===== config.mk =====
export PLATFORM = asap7
export DESIGN_NAME = cpu_seq_ctrl_flat
export DESIGN_NICKNAME = d
export VERILOG_FILES = /design/src/rtl/cpu_seq_ctrl_if.sv /design/src/rtl/cpu_seq_ctrl.sv /design/src/flat_wrapper.sv
export SDC_FILE = /design/constraint.sdc
export NUM_CORES = 1
export LEC_CHECK = 0
export BUFFER_PORTS_ARGS = -buffer_cell BUFx2_ASAP7_75t_R
export CAP_MARGIN = 10
export CORE_MARGIN = 2.5
export CORE_UTILIZATION = 58
export CORNER = BC
export CTS_CLUSTER_DIAMETER = 25
export DETAILED_ROUTE_END_ITERATION = 12
export PLACE_DENSITY = 0.88
export SYNTH_ARGS = -nofsm -noshare
export SYNTH_HDL_FRONTEND = slang
export SYNTH_SLANG_ARGS = --single-unit

===== constraint.sdc =====
# times in ps, capacitances in fF
create_clock -name CLK -period 685 [get_ports CLK]
set_clock_uncertainty 15 [all_clocks]
set_input_delay 137 -clock CLK [delete_from_list [all_inputs] [get_ports CLK]]
set_output_delay 137 -clock CLK [all_outputs]
set_load 1 [all_outputs]

===== src/rtl/cpu_seq_ctrl_if.sv =====
// Fetch and datapath-control bundle between the sequencer and the CPU core.
// Latency: none (wires only).
// Backpressure: the fetch side holds imem_req until the memory answers with imem_valid.
interface cpu_seq_ctrl_if #(
    parameter int PC_W = 4
);
    logic            imem_req;
    logic [PC_W-1:0] imem_addr;
    logic [31:0]     imem_rdata;
    logic            imem_valid;
    logic [4:0]      rf_raddr1;
    logic [4:0]      rf_raddr2;
    logic [4:0]      rf_waddr;
    logic            rf_we;
    logic [2:0]      alu_op;
    logic            alu_src_imm;

    modport master (
        output imem_req, imem_addr, rf_raddr1, rf_raddr2, rf_waddr, rf_we, alu_op, alu_src_imm,
        input  imem_rdata, imem_valid
    );

    modport slave (
        input  imem_req, imem_addr, rf_raddr1, rf_raddr2, rf_waddr, rf_we, alu_op, alu_src_imm,
        output imem_rdata, imem_valid
    );
endinterface


===== src/rtl/cpu_seq_ctrl.sv =====
// Multi-cycle sequencer: fetch, decode, execute, writeback with run/step/halt and illegal trap.
// Latency: 4 cycles per instruction with a zero-wait fetch, plus one IDLE cycle to start.
// Backpressure: FETCH waits indefinitely for imem_valid; imem_req stays high meanwhile.
module cpu_seq_ctrl #(
    parameter int PC_W  = 4,
    parameter int CNT_W = 16
) (
    input  logic             CLK,
    input  logic             RST_N,
    input  logic             run_en,
    input  logic             step,
    input  logic             halt_req,
    cpu_seq_ctrl_if.master   bus,
    output logic [PC_W-1:0]  pc,
    output logic             halted,
    output logic             illegal,
    output logic             retire_pulse,
    output logic [CNT_W-1:0] retire_count
);
    localparam logic [6:0] OPC_OP    = 7'b0110011;
    localparam logic [6:0] OPC_OPIMM = 7'b0010011;
    localparam logic [2:0] ALU_ADD   = 3'd0;
    localparam logic [2:0] ALU_SUB   = 3'd1;
    localparam logic [2:0] ALU_AND   = 3'd2;
    localparam logic [2:0] ALU_OR    = 3'd3;
    localparam logic [2:0] ALU_XOR   = 3'd4;

    typedef enum logic [2:0] {
        S_IDLE,
        S_FETCH,
        S_DECODE,
        S_EXECUTE,
        S_WRITEBACK,
        S_ERROR
    } state_t;

    state_t      state;
    state_t      state_nx;
    logic [31:0] ir;
    logic [2:0]  alu_op_q;
    logic        alu_src_imm_q;
    logic        wr_ok_q;
    logic        one_shot;

    logic        dec_legal;
    logic        dec_wr;
    logic        dec_imm;
    logic [2:0]  dec_op;

    logic        ld_ir;
    logic        ld_dec;
    logic        ld_once;
    logic        once_val;
    logic        trap;
    logic        retire;

    logic [6:0]  opcode;
    logic [2:0]  funct3;
    logic [6:0]  funct7;

    assign opcode = ir[6:0];
    assign funct3 = ir[14:12];
    assign funct7 = ir[31:25];

    // Register addresses come straight from IR so the register file sees them during EXECUTE.
    assign bus.rf_raddr1   = ir[19:15];
    assign bus.rf_raddr2   = ir[24:20];
    assign bus.rf_waddr    = ir[11:7];
    assign bus.imem_addr   = pc;
    assign bus.alu_op      = alu_op_q;
    assign bus.alu_src_imm = alu_src_imm_q;

    assign retire_pulse = retire;
    assign halted       = (state == S_IDLE) || (state == S_ERROR);

    // Classify the held instruction word; an all-zero word is a NOP that never writes.
    always_comb begin
        dec_legal = 1'b0;
        dec_wr    = 1'b0;
        dec_imm   = 1'b0;
        dec_op    = ALU_ADD;
        if (ir == 32'h0) begin
            dec_legal = 1'b1;
        end else if (opcode == OPC_OP) begin
            if (funct7 == 7'b0000000) begin
                case (funct3)
                    3'b000:  begin dec_legal = 1'b1; dec_op = ALU_ADD; end
                    3'b111:  begin dec_legal = 1'b1; dec_op = ALU_AND; end
                    3'b110:  begin dec_legal = 1'b1; dec_op = ALU_OR;  end
                    3'b100:  begin dec_legal = 1'b1; dec_op = ALU_XOR; end
                    default: dec_legal = 1'b0;
                endcase
            end else if ((funct7 == 7'b0100000) && (funct3 == 3'b000)) begin
                dec_legal = 1'b1;
                dec_op    = ALU_SUB;
            end
            dec_wr = dec_legal;
        end else if (opcode == OPC_OPIMM) begin
            dec_imm = 1'b1;
            case (funct3)
                3'b000:  begin dec_legal = 1'b1; dec_op = ALU_ADD; end
                3'b111:  begin dec_legal = 1'b1; dec_op = ALU_AND; end
                3'b110:  begin dec_legal = 1'b1; dec_op = ALU_OR;  end
                default: dec_legal = 1'b0;
            endcase
            dec_wr = dec_legal;
        end
    end

    // State register; reset lands in IDLE from anywhere, including mid-fetch.
    always_ff @(posedge CLK) begin
        if (!RST_N) begin
            state <= S_IDLE;
        end else begin
            state <= state_nx;
        end
    end

    // Next-state logic plus the per-state strobes that steer the datapath registers.
    always_comb begin
        state_nx      = state;
        ld_ir         = 1'b0;
        ld_dec        = 1'b0;
        ld_once       = 1'b0;
        once_val      = 1'b0;
        trap          = 1'b0;
        retire        = 1'b0;
        bus.imem_req  = 1'b0;
        bus.rf_we     = 1'b0;
        case (state)
            S_IDLE: begin
                // run_en wins over step, so a simultaneous step is a plain run.
                if (!halt_req && (run_en || step)) begin
                    state_nx = S_FETCH;
                    ld_once  = 1'b1;
                    once_val = !run_en;
                end
            end
            S_FETCH: begin
                bus.imem_req = 1'b1;
                if (bus.imem_valid) begin
                    ld_ir    = 1'b1;
                    state_nx = S_DECODE;
                end
            end
            S_DECODE: begin
                if (dec_legal) begin
                    ld_dec   = 1'b1;
                    state_nx = S_EXECUTE;
                end else begin
                    trap     = 1'b1;
                    state_nx = S_ERROR;
                end
            end
            S_EXECUTE: begin
                state_nx = S_WRITEBACK;
            end
            S_WRITEBACK: begin
                retire    = 1'b1;
                bus.rf_we = wr_ok_q && (ir[11:7] != 5'd0);
                ld_once   = 1'b1;
                once_val  = 1'b0;
                if (run_en && !halt_req && !one_shot) begin
                    state_nx = S_FETCH;
                end else begin
                    state_nx = S_IDLE;
                end
            end
            S_ERROR: begin
                state_nx = S_ERROR;
            end
            default: begin
                state_nx = S_IDLE;
            end
        endcase
    end

    // Architectural and control registers: IR, latched decode, PC, counters, sticky trap.
    always_ff @(posedge CLK) begin
        if (!RST_N) begin
            pc            <= '0;
            ir            <= '0;
            alu_op_q      <= ALU_ADD;
            alu_src_imm_q <= 1'b0;
            wr_ok_q       <= 1'b0;
            one_shot      <= 1'b0;
            illegal       <= 1'b0;
            retire_count  <= '0;
        end else begin
            if (ld_ir) begin
                ir <= bus.imem_rdata;
            end
            if (ld_dec) begin
                alu_op_q      <= dec_op;
                alu_src_imm_q <= dec_imm;
                wr_ok_q       <= dec_wr;
            end
            if (ld_once) begin
                one_shot <= once_val;
            end
            if (trap) begin
                illegal <= 1'b1;
            end
            if (retire) begin
                pc           <= pc + PC_W'(1);
                retire_count <= retire_count + CNT_W'(1);
            end
        end
    end
endmodule


===== src/flat_wrapper.sv =====
// flat-port wrapper written by rule: the top's interface ports become plain ports
module cpu_seq_ctrl_flat 
#(
    parameter int PC_W  = 4,
    parameter int CNT_W = 16
)
  (CLK, RST_N, run_en, step, halt_req, pc, halted, illegal, retire_pulse, retire_count, bus_imem_req, bus_imem_addr, bus_rf_raddr1, bus_rf_raddr2, bus_rf_waddr, bus_rf_we, bus_alu_op, bus_alu_src_imm, bus_imem_rdata, bus_imem_valid);
  cpu_seq_ctrl_if #(.PC_W(PC_W)) bus_i ();
  input  logic CLK;
  input  logic RST_N;
  input  logic run_en;
  input  logic step;
  input  logic halt_req;
  output logic [PC_W-1:0] pc;
  output logic halted;
  output logic illegal;
  output logic retire_pulse;
  output logic [CNT_W-1:0] retire_count;
  output wire logic [$bits(bus_i.imem_req)-1:0] bus_imem_req;
  output wire logic [$bits(bus_i.imem_addr)-1:0] bus_imem_addr;
  output wire logic [$bits(bus_i.rf_raddr1)-1:0] bus_rf_raddr1;
  output wire logic [$bits(bus_i.rf_raddr2)-1:0] bus_rf_raddr2;
  output wire logic [$bits(bus_i.rf_waddr)-1:0] bus_rf_waddr;
  output wire logic [$bits(bus_i.rf_we)-1:0] bus_rf_we;
  output wire logic [$bits(bus_i.alu_op)-1:0] bus_alu_op;
  output wire logic [$bits(bus_i.alu_src_imm)-1:0] bus_alu_src_imm;
  input wire logic [$bits(bus_i.imem_rdata)-1:0] bus_imem_rdata;
  input wire logic [$bits(bus_i.imem_valid)-1:0] bus_imem_valid;
  assign bus_imem_req = bus_i.imem_req;
  assign bus_imem_addr = bus_i.imem_addr;
  assign bus_rf_raddr1 = bus_i.rf_raddr1;
  assign bus_rf_raddr2 = bus_i.rf_raddr2;
  assign bus_rf_waddr = bus_i.rf_waddr;
  assign bus_rf_we = bus_i.rf_we;
  assign bus_alu_op = bus_i.alu_op;
  assign bus_alu_src_imm = bus_i.alu_src_imm;
  assign bus_i.imem_rdata = bus_imem_rdata;
  assign bus_i.imem_valid = bus_imem_valid;
  cpu_seq_ctrl #(.PC_W(PC_W), .CNT_W(CNT_W)) u_core (.CLK(CLK), .RST_N(RST_N), .run_en(run_en), .step(step), .halt_req(halt_req), .bus(bus_i), .pc(pc), .halted(halted), .illegal(illegal), .retire_pulse(retire_pulse), .retire_count(retire_count));
endmodule

[Word-level counts from Yosys, hierarchy flattened]
Index checks and enable logic that the tools add are counted.
Word-level totals
  logic and storage cells: 78
  output and inout bits: 48
  register bits: 62
Operators by class
  multiplexer cells: 36
  equality and inequality tests: 13
  add/subtract/negate cells: 2
  reductions and logical operators: 18
Operators with widths (count)
  zero test 32 bit: 1
  2-to-1 mux 1 bit: 25
  2-to-1 mux 3 bit: 7
  case mux 3 bit (6 select lines): 1
  adder 16 x 1 -> 16 bit, second input constant: 1
  equality test 3 bit, second input constant: 5
  equality test 7 x 6 -> 1 bit, second input constant: 2
  case mux 3 bit (3 select lines): 1
  equality test 7 x 5 -> 1 bit, second input constant: 1
  zero test 7 bit: 1
  equality test 3 x 2 -> 1 bit, second input constant: 2
  zero test 3 bit: 2
  logical AND 1 bit: 5
  nonzero test 5 bit: 1
  adder 4 x 1 -> 4 bit, second input constant: 1
  inequality test 2 bit, second input constant: 2
  case mux 2 bit (2 select lines): 1
  OR reduction 4 bit: 1
  equality test 3 x 1 -> 1 bit, second input constant: 1
  zero test 1 bit: 3
  OR reduction 3 bit: 1
  logical OR 1 bit: 2
  case mux 1 bit (2 select lines): 1
  AND reduction 2 bit: 1

[Logic depth before layout (Yosys ltp)]
Gate-level depths: netlist of run 1.
  word-level depth: 8
  depth in mapped cells: 8
  gate-level depth less buffers: 6

[Least setup slack after synthesis of run 1]
OpenSTA, ideal clock, no wires.
  kind: register -> output
  from: register u_core.state[0]
  to: output port bus_rf_we
  arrival: 122.2 ps
  slack: 410.8 ps
  required time: 533.0 ps
  cell stages (with the launch flop): 6
  cells stage by stage: DFFHQNx1 > NAND2x2 > OR2x2 > BUFx2 > OR3x1 > INVx1
Between the ends
  longest elaborated chain between the ends: 2
RTL lines
  start, declared: RTL line cpu_seq_ctrl.sv:37  | state_t state;
  start signal, assigned: RTL line cpu_seq_ctrl.sv:115  | state <= state_nx;
  equality test 3 bit: RTL line cpu_seq_ctrl.sv:130  | case (state)
  2-to-1 mux 1 bit: RTL line cpu_seq_ctrl.sv:130
  end, declared: RTL line flat_wrapper.sv:24  | output wire logic [$bits(bus_i.rf_we)-1:0] bus_rf_we;
Every way passes these cells.

[Worst setup path after layout of run 1]
  from: register u_core.state[0]
  to: output port bus_imem_req
Between the ends
  longest elaborated chain between the ends: 2
RTL lines
  equality test 3 x 1 -> 1 bit: RTL line cpu_seq_ctrl.sv:130
  2-to-1 mux 1 bit: RTL line cpu_seq_ctrl.sv:130
  end, declared: RTL line flat_wrapper.sv:19  | output wire logic [$bits(bus_i.imem_req)-1:0] bus_imem_req;
Every way passes these cells.

==> qor.yml, run 1 <==
grt_first_pass_wirelength_um: 1410
wl_per_cell_um: 2.01
fillCellCount: 374
numCtsBuffers: 9
swShare: 0.262
synth_area_leader_cell: "DFFHQNx1"
ant_nets: 0
clkSlewWorstSetupHoldPaths_ps: 23
io_buffers: 85
routed_wl_um: 930
synth.top_cell.area_share: 0.428
nets: 436
startpoint_type: "flop"
setup_tns_ps: 0
finalWorstPathRequiredPeriod_ps: 369
report.final.slew_viol_count: 0
cts_hold_buf: 0
initial_utilization: 0.615
io-pin-count: 86
slowest_delay_ps: 63
diodes: 0
p_leak_nw: 32.2
place_congestion: 0.546
post-cts-setup-buffers: 0
final_core_util: 0.718
clkPwrFrac: 0.319
combPwrFrac: 0.173
worstPathMaxFanout: 21
drive_above_1_share: 0.442
synth_async_sr_flop_share: 0
clockRootBuffer: "BUFx2"
place_area_um2: 47.3
ys_ff_latch: 62
grt_start_max_net_pins: 61
synth_fp_nets: 377
synth_ff_type: "DFFHQNx1"
cts.sinks: 62
cts_tree: "built"
crit_chain: "INVx1, AND3x1, BUFx2"
wl_m4_um: 124
p_int_uw: 221
grt_pass1_vias: 2929
detail_route.vias_per_cell: 6.60
via_count: 3056
cp_data_required_time_ps: 533
die_w_um: 13.5
core_area_um2: 68.7
arrival_ps: 217
cts_resized: 0
grt_overflow: 0
max-cap-violations: 0
end_kind: "output port"
die_h_um: 13.5
yosys-top-cells-area: "DFFHQNx1 (43%), OA211x2 (9.7%), BUFx2 (6.4%), INVx1 (5.5%), NAND2x1 (5.2%)"
drcViolationCount: 0
ys_types: 27
max_freq_ghz: 2.71
hold_viol_final: 0
ir_drop_uv: 1620
grt_usage: 0.0613
synth_warnings: 1
p_sw_uw: 78.3
total_power_uw: 299
relSlewSlack: 0.567
tightestPinTransition_ps: 138
dr.pass1.iters: 3
hold_class: "reg -> reg"
netlist_area_um2: 42.3
synth_cells: 339
rows: 30
crit_path_top_delay_cell: "AND3x1"
clock_path_buffers: 2
rsz0062_at_grt: "false"
cts-htree-levels: 3
p_seq_frac: 0.508
yosysMostFrequentCell: "DFFHQNx1"
fin_area_um2: 49.3
yosysSeqAreaShare: 0.428
synth_area_per_cell_um2: 0.125
pwr_density_cell_nw_per_um2: 6070
status: "completed"
drt-initial-drc-count: 94
clk_latency_ps: 46
syn_to_final_growth_pct: 16.7
route.m3.wl_um: 427
critPathKind: "reg -> out"
hpwlAfterDp_um: 718
netlist_top_cells_count: "DFFHQNx1 (62), INVx1 (53), BUFx2 (37)"
drt-m2-wl_um: 283
dieArea_um2: 183
finalSetupViolCount: 0
fin_crit_sh: 0.538
final cells by class:
class	count	area, um2	area share
clock buffer	14	1.39	0.0281
clock inverter	2	0.146	0.00296
inverter	53	2.32	0.0470
multi-input combinational	185	18.9	0.384
sequential	62	18.1	0.367
tap	60	1.75	0.0355
timing repair buffer	87	6.69	0.136
power by group through the flow:
stage	combinational, mW	sequential, mW	clock [mW]
global route	0.0540	0.153	0.100
detailed placement	0.0509	0.158	0
global placement	0.0504	0.158	0
finish	0.0517	0.152	0.0954
CTS	0.0511	0.152	0.0956
floorplan	0.0426	0.156	0
flip-flops by register name, indices dropped and copies added, names as in the netlist:
| name | flops |
|---|---|
| u_core.wr_ok_q | 1 |
| u_core.bus.imem_addr | 4 |
| u_core.illegal | 1 |
| u_core.bus.alu_op | 3 |
| u_core.ir | 32 |
| u_core.one_shot | 1 |
| u_core.retire_count | 16 |
| u_core.bus.alu_src_imm | 1 |
| u_core.state | 3 |
kinds of logic after synthesis:
group	share of synthesized area
AOI/OAI and AO/OA	0.201
xor gates and xnor gates	0.0310
buffers and inverters	0.124
DFF	0.428
and+or+nand+nor	0.216
placed cells by master, fill, tap and decap left out, types with 2 or more instances in the layout:
cell type and instances:
OAI21x1 3, XNOR2x1 2, AND4x1 10, BUFx2 96, INVx3 2, OA211x2 35
AND2x2 8, XNOR2x2 6, NAND2x1 25, NOR2x1 6, OR3x1 9, BUFx12 3
AND5x1 4, AND3x1 22, OA21x2 16, AO21x1 22, OR2x2 7, OR5x1 3
DFFHQNx1 62, INVx1 53
per-stage QoR:
| stage | std cells | hold slack [ps] | setup slack [ps] |
|---|---|---|---|
| final | 463 | 31.9 | 316 |
| after global routing | 463 | 33.5 | 309 |
| after CTS | 461 | 31.7 | 318 |
| after detailed placement | 445 | 31.7 | 317 |
| after global placement | 445 | 31.3 | 319 |
| after floorplan | 339 | 30.8 | 411 |
routing by layer:
metal	vias up	part of all wire	GRT usage
M1	1234	-	-
M2	1561	0.30	0.106
M3	182	0.46	0.117
M4	79	0.13	0.0413
M5	0	0.10	0.0383
M6	0	0	0
M7	-	0	0
critical path, delay by kind of cell (launching register included):
family                 cells  cell delay, ps
and+or+nand+nor            1              63
DFF                        1              56
buffers and inverters      2              47
final timing paths:
path / from / to / slack [ps] / depth (start not counted)
min reg2reg: u_core.illegal / u_core.illegal / 32 / 2
min: u_core.illegal / u_core.illegal / 32 / 2
max: u_core.state[0] / bus_imem_req / 316 / 3
max reg2reg: u_core.state[0] / u_core.ir[28] / 391 / 7
Power figures use the tool's default switching activity.
==> run 2: changes to the inputs <==
- ABC_AREA: default -> 1
- CORE_UTILIZATION: 58 -> 55
- PLACE_DENSITY: 0.88 -> 0.83
- clock period: 685 -> 380 ps (I/O delays scaled with it)
==> run 2 against run 1 <==
  * Die area increased by 15%
  * Routed wire length increased by 5.5%
  * Total power increased to 3.4 times the previous value
  * Largest power group is now combinational logic
  * Register-to-register slack got worse by 250 ps
  * Core utilization decreased by 5.8 points
  * Synthesized cell count increased by 21%
  * Clock power increased by 110%
  * Clock-buffer cell count unchanged
  * Critical path depth increased by 1
  * Cell count increased by 18%
  * Critical endpoint is now bus_rf_we
==> qor.yml, run 2 <==
ys_ff_latch: 62  # unchanged
largest_register: "u_core.ir"
grt_first_pass_wirelength_um: 1560  # +10%
cts_resized: 0  # unchanged
diodes: 0  # unchanged
setup_tns_ps: 0  # unchanged
cts.sinks: 62  # unchanged
drt-initial-drc-count: 75  # -20%
cp_data_required_time_ps: 289  # -244 ps
startpoint_type: "flop"
place_ws_ps: 143  # -174 ps
fin_area_um2: 57.3  # +16%
hold_class: "reg -> reg"
cts_tree: "built"
dieArea_um2: 211  # +15%
synth.top_cell.area_share: 0.364  # -0.0642
numCtsBuffers: 9  # unchanged
hold_viol_final: 0  # unchanged
routed_wl_um: 981  # +5.5%
status: "completed"
slowest_delay_ps: 51  # -12 ps
synth_area_per_cell_um2: 0.121  # -3.0%
critPathKind: "reg -> out"
core_area_um2: 86.8  # +26%
drcViolationCount: 0  # unchanged
cts_hold_buf: 0  # unchanged
highest_layer: "M5"
fillCellCount: 475  # +27%
crit_path_top_delay_cell: "DFFHQNx1"
synth_fp_nets: 449  # +19%
grt_start_max_net_pins: 50  # -18%
synth_ff_type: "DFFHQNx1"
cts-htree-levels: 3  # unchanged
via_count: 3376  # +10%
finalWorstPathRequiredPeriod_ps: 276
route.m3.wl_um: 427  # unchanged
wl_m4_um: 126  # +1.6%
nets: 512  # +17%
p_leak_nw: 36.0  # +12%
total_power_mw: 1.01  # +240%
synth_area_leader_cell: "DFFHQNx1"
fin_crit_sh: 0.726
largest_reg_flops: 32  # unchanged
hpwlAfterDp_um: 784  # +9.2%
crit_chain: "NAND2x2, NOR2x1, AND3x1, BUFx2"
finalSetupViolCount: 0  # unchanged
place_congestion: 0.534  # -2.2%
tightestPinTransition_ps: 105  # -33.8 ps
die_w_um: 14.5  # +7.2%
clk_latency_ps: 46  # about the same
die_h_um: 14.5  # +7.2%
clockRootBuffer: "BUFx2"
grt_overflow: 0  # unchanged
drive_above_1_share: 0.368  # -0.0735
timing.hold.ws_ps: 22.6  # -9.35 ps
ant_nets: 0  # unchanged
mostFrequentLayoutCell: "BUFx2"
post-cts-setup-buffers: 0  # unchanged
ir_drop_uv: 5730  # +250%
syn_to_final_growth_pct: 15.2
ys_types: 30  # +11%
io_buffers: 85  # unchanged
max_freq_ghz: 3.63
yosysSeqAreaShare: 0.364  # -0.0642
worst_slack_ps: 104  # -212 ps
wl_per_cell_um: 1.80  # -11%
worstPathMaxFanout: 12  # -43%
yosys-top-cells-area: "DFFHQNx1 (36%), NAND2x1 (11%), OA211x2 (7.5%), INVx1 (5.6%), NOR2x1 (5.5%)"
rsz0062_at_grt: "false"
relSlewSlack: 0.673  # +0.106
synth_cells: 411  # +21%
rows: 34  # +13%
pwr_density_cell_nw_per_um2: 17600  # +190%
drt-m2-wl_um: 372  # +31%
report.final.slew_viol_count: 0  # unchanged
netlist_top_cells_count: "INVx1 (64), NAND2x1 (64), DFFHQNx1 (62)"
max-cap-violations: 0  # unchanged
arrival_ps: 185  # -32 ps
place_area_um2: 55.4  # +17%
dr.pass1.iters: 2  # -1
grt_usage: 0.0575  # -0.00378
synth_warnings: 1  # unchanged
clkSlewWorstSetupHoldPaths_ps: 23  # about the same
initial_utilization: 0.573  # -0.0422
grt_pass1_vias: 3241  # +11%
detail_route.vias_per_cell: 6.18  # -6.3%
mostFrequentLayoutCells: "BUFx2 (95), INVx1 (64), NAND2x1 (64), DFFHQNx1 (62), OA211x2 (32)"
synth_async_sr_flop_share: 0  # unchanged
end_kind: "output port"
io-pin-count: 86  # unchanged
netlist_area_um2: 49.7  # +18%
clock_path_buffers: 2  # unchanged
==> run 2: changes by cell type after synthesis, moves of 9 or more <==
cell	change
NAND3x1	+9
AOI21x1	+11
OAI21x1	+9
AO21x1	-11
INVx1	+11
NOR2x1	+25
NAND2x1	+39
OA21x2	-9
==> run 2: cell type report <==
cell class | instances | area [um2] | area share
tap | 68 | 1.98 | 0.0346
multi-input combinational | 245 | 25.8 | 0.450
clock inverter | 1 | 0.0729 | 0.00127
inverter | 69 | 3.19 | 0.0558
sequential | 62 | 18.1 | 0.316
clock buffer | 14 | 1.75 | 0.0305
timing repair buffer | 87 | 6.43 | 0.112
==> run 2: cells by family after synthesis <==
kind of cell | Yosys count | share of synthesized area
AND/OR/NAND/NOR | 169 | 0.346
buffers and inverters | 104 | 0.118
AO/OA/AOI/OAI | 75 | 0.169
flip-flops | 62 | 0.364
XOR/XNOR | 1 | 0.00322
==> run 2: routing by layer <==
layer,vias to the layer above,GRT usage
M7,-,0
M6,0,0
M5,0,0.0217
M4,56,0.0410
M3,169,0.104
M2,1734,0.117
M1,1417,-
==> run 2: worst max-delay path: cells and delay by family (launching register included) <==
family	cells	cell delay [ps]
flip-flops	1	51
buffers and inverters	1	14
AND/OR/NAND/NOR	3	73
==> run 2: power breakdown <==
group	total, mW	switching, mW	internal [mW]
clock	0.204	0.0917	0.112
sequential	0.382	0.0532	0.329
combinational	0.422	0.224	0.198
==> run 2: worst paths after layout <==
check / startpoint / end / slack, ps / depth (start not counted)
worst max-delay path: u_core.state[1] / bus_rf_we / 104 / 4
worst min-delay path: u_core.illegal / u_core.illegal / 23 / 1
worst max register to register: u_core.state[0] / u_core.ir[12] / 138 / 6
worst min register to register: u_core.illegal / u_core.illegal / 23 / 1
==> run 2: stage by stage <==
step           instances   util
2_1_floorplan        411      -
3_3_place_gp         531  0.639
3_5_place_dp         531  0.639
4_1_cts              546  0.660
5_1_grt              546  0.660
6_report             546  0.660
==> run 3: changes to the inputs <==
- ABC_AREA: 1 -> 0
- CORE_UTILIZATION: 55 -> 54
- clock period: 380 -> 260 ps (I/O delays scaled with it)
==> run 3 against run 2 <==
  * Global-route usage increased by 0.11 points
  * Clock power grew 73%
  * Final area shrank 11%
  * Total power fell by 11%
  * Routed wire length is 4.2% lower
  * Cell count fell by 12%
  * Combinational power is 66% lower
  * Core utilization increased by 0.93 points
  * Register-to-register slack lost 120 ps
  * Critical path depth up 1
  * Sequential share of layout area grew 3.9 points
  * Worst hold slack lost 14 ps
  * Critical path type unchanged
  * Critical endpoint is now bus_imem_req
  * Largest cell class unchanged
  * Largest power group is now registers
==> qor.yml, run 3 (synthesis gave the netlist of run 1 again) <==
die_w_um: 13.8  # -4.6%
slowest_delay_ps: 42  # -9 ps
stdcell_count: 478  # -12%
hold_viol_final: 0  # unchanged
cp-startpoint: "u_core.state[0]"
pwr_density_cell_nw_per_um2: 17600  # -0.18%
drcViolationCount: 0  # unchanged
r2r_setup_slack_ps: 19  # -119 ps
routed_wl_um: 940  # -4.2%
clockRootBuffer: "BUFx2"
cp_data_required_time_ps: 193  # -96 ps
end_kind: "output port"
io-pin-count: 86  # unchanged
grt_usage: 0.0586  # +0.00112
r2r_end: "u_core.bus.alu_op[2]"
crit_path_top_delay_cell: "DFFHQNx1"
largest_register: "u_core.ir"
place_congestion: 0.536  # +0.45%
grt_first_pass_wirelength_um: 1460  # -6.5%
fillCellCount: 391  # -18%
fin_crit_sh: 0.970
clock_path_buffers: 2  # unchanged
tightestPinTransition_ps: 84.1  # -20.5 ps
arrival_ps: 185  # about the same
via_count: 3103  # -8.1%
clk_latency_ps: 46  # about the same
rsz0062_at_grt: "false"
finalWorstPathRequiredPeriod_ps: 252
critPathKind: "reg -> out"
finalSetupViolCount: 0  # unchanged
mostFrequentLayoutCell: "BUFx2"
clkSlewWorstSetupHoldPaths_ps: 27  # +3 ps
numCtsBuffers: 9  # unchanged
max_freq_ghz: 3.96
ant_nets: 0  # unchanged
dr.pass1.iters: 4  # +2
core_area_um2: 76.0  # -12%
critPathTopFamily: "buffers and inverters"
max-cap-violations: 0  # unchanged
m3_usage: 0.112  # +0.00771
nets: 447  # -13%
mostFrequentLayoutCells: "BUFx2 (94), DFFHQNx1 (62), INVx1 (53), OA211x2 (35), NAND2x1 (25)"
status: "completed"
grt_pass1_vias: 2940  # -9.3%
crit_chain: "BUFx3, INVx1, AND3x1, BUFx6f, BUFx2"
report.final.slew_viol_count: 0  # unchanged
setup_tns_ps: 0  # unchanged
grtUsagem2: 0.111  # -0.00539
dp_cells: 461  # -13%
detail_route.vias_per_cell: 6.49  # +5.0%
grt_overflow: 0  # unchanged
die_h_um: 13.8  # -4.6%
largest_reg_flops: 32  # unchanged
hold_class: "in -> reg"
p_leak_nw: 33.7  # -6.3%
rows: 32  # -5.9%
startpoint_type: "flop"
diodes: 0  # unchanged
wl_per_cell_um: 1.97  # +9.5%
initial_utilization: 0.556  # -0.0175
r2r_start: "u_core.ir[27]"
ir_drop_uv: 5940  # +3.7%
crit_buf_inv: 4  # +3
cts-htree-levels: 3  # unchanged
dieArea_um2: 192  # -8.9%
hpwlAfterDp_um: 741  # -5.5%
worstPathMaxFanout: 20  # +8
path_depth: 5  # +1
grt_start_max_net_pins: 36  # -28%
top_usage_layer: "M3"
relSlewSlack: 0.737  # +0.0641
drt-initial-drc-count: 122  # +63%
cts.sinks: 62  # unchanged
io_buffers: 85  # unchanged
reg2regPathDepth: 6  # unchanged
syn_to_final_growth_pct: 20.5
grt_use_m4: 0.0380  # -0.00296
cts_tree: "built"
drive_above_1_share: 0.457  # +0.0883
crit_path_end: "bus_imem_req"
-- run 3: cell count changes in the layout (fill, tap and decap cells not counted), sizes merged, moves of 8 or more --
| cell | previous run | this run |
|---|---|---|
| OA21 | 7 | 16 |
| AO21 | 11 | 22 |
| OAI21 | 12 | 3 |
| NAND2 | 67 | 26 |
| BUF | 101 | 112 |
| INV | 70 | 55 |
| XNOR2 | 0 | 8 |
| AOI21 | 12 | 1 |
| NOR2 | 38 | 6 |
| NAND3 | 11 | 0 |
-- run 3: per-stage QoR --
stage / utilization / instance area (um2) / power, mW / setup WS, ps / hold slack (ps)
finish: 0.669 / 50.9 / 0.895 / 7.73 / 8.31
global placement: 0.638 / 48.5 / 0.552 / 22.5 / 31.6
floorplan: - / 42.3 / 0.524 / 8.93 / 30.8
detailed placement: 0.638 / 48.5 / 0.554 / 19.0 / 31.7
global route: 0.669 / 50.9 / 0.915 / 0.622 / 5.30
CTS: 0.669 / 50.9 / 0.895 / 4.92 / 7.35
-- run 3: per-layer routing --
metal / share of wire / wire length [um] / vias to the layer above
M7: 0 / 0 / -
M1: - / - / 1256
M5: 0.057 / 54 / 0
M2: 0.36 / 338 / 1605
M4: 0.12 / 112 / 61
M6: 0 / 0 / 0
M3: 0.46 / 435 / 181
-- run 3: worst min-delay path by stage --
stage                           startpoint                     end  slack [ps]  cells after the start
CTS                     bus_imem_rdata[17]           u_core.ir[17]           7                      2
finish                  bus_imem_rdata[17]           u_core.ir[17]           8                      2
global route            bus_imem_rdata[17]           u_core.ir[17]           5                      2
floorplan           u_core.retire_count[8]  u_core.retire_count[8]          31                      2
detailed placement          u_core.illegal          u_core.illegal          32                      2
global placement            u_core.illegal          u_core.illegal          32                      2
-- run 3: final cells by class --
cell class / instances / area [um2] / share of cell area
clock buffers: 14 / 2.11 / 0.0415
clock inverters: 2 / 0.146 / 0.00286
inverters: 53 / 2.32 / 0.0455
flip-flops and latches: 62 / 18.1 / 0.355
well taps: 64 / 1.87 / 0.0367
repair buffers: 98 / 7.45 / 0.146
multi-input cells: 185 / 18.9 / 0.372
-- run 3: timing repair --
item | 4_1_cts | 5_1_grt
gates cloned | 0 | 0
endpoints found under the setup margin | 1 | 1
hold buffers | 0 | 0
resized for setup | 1 | 2
setup buffers | 1 | 0
-- run 3: where the power goes --
part | leakage [nW] | internal (mW) | switching (mW)
Clock | 1.95 | 0.213 | 0.141
Combinational | 21.6 | 0.0802 | 0.0634
Sequential | 10.2 | 0.385 | 0.0133
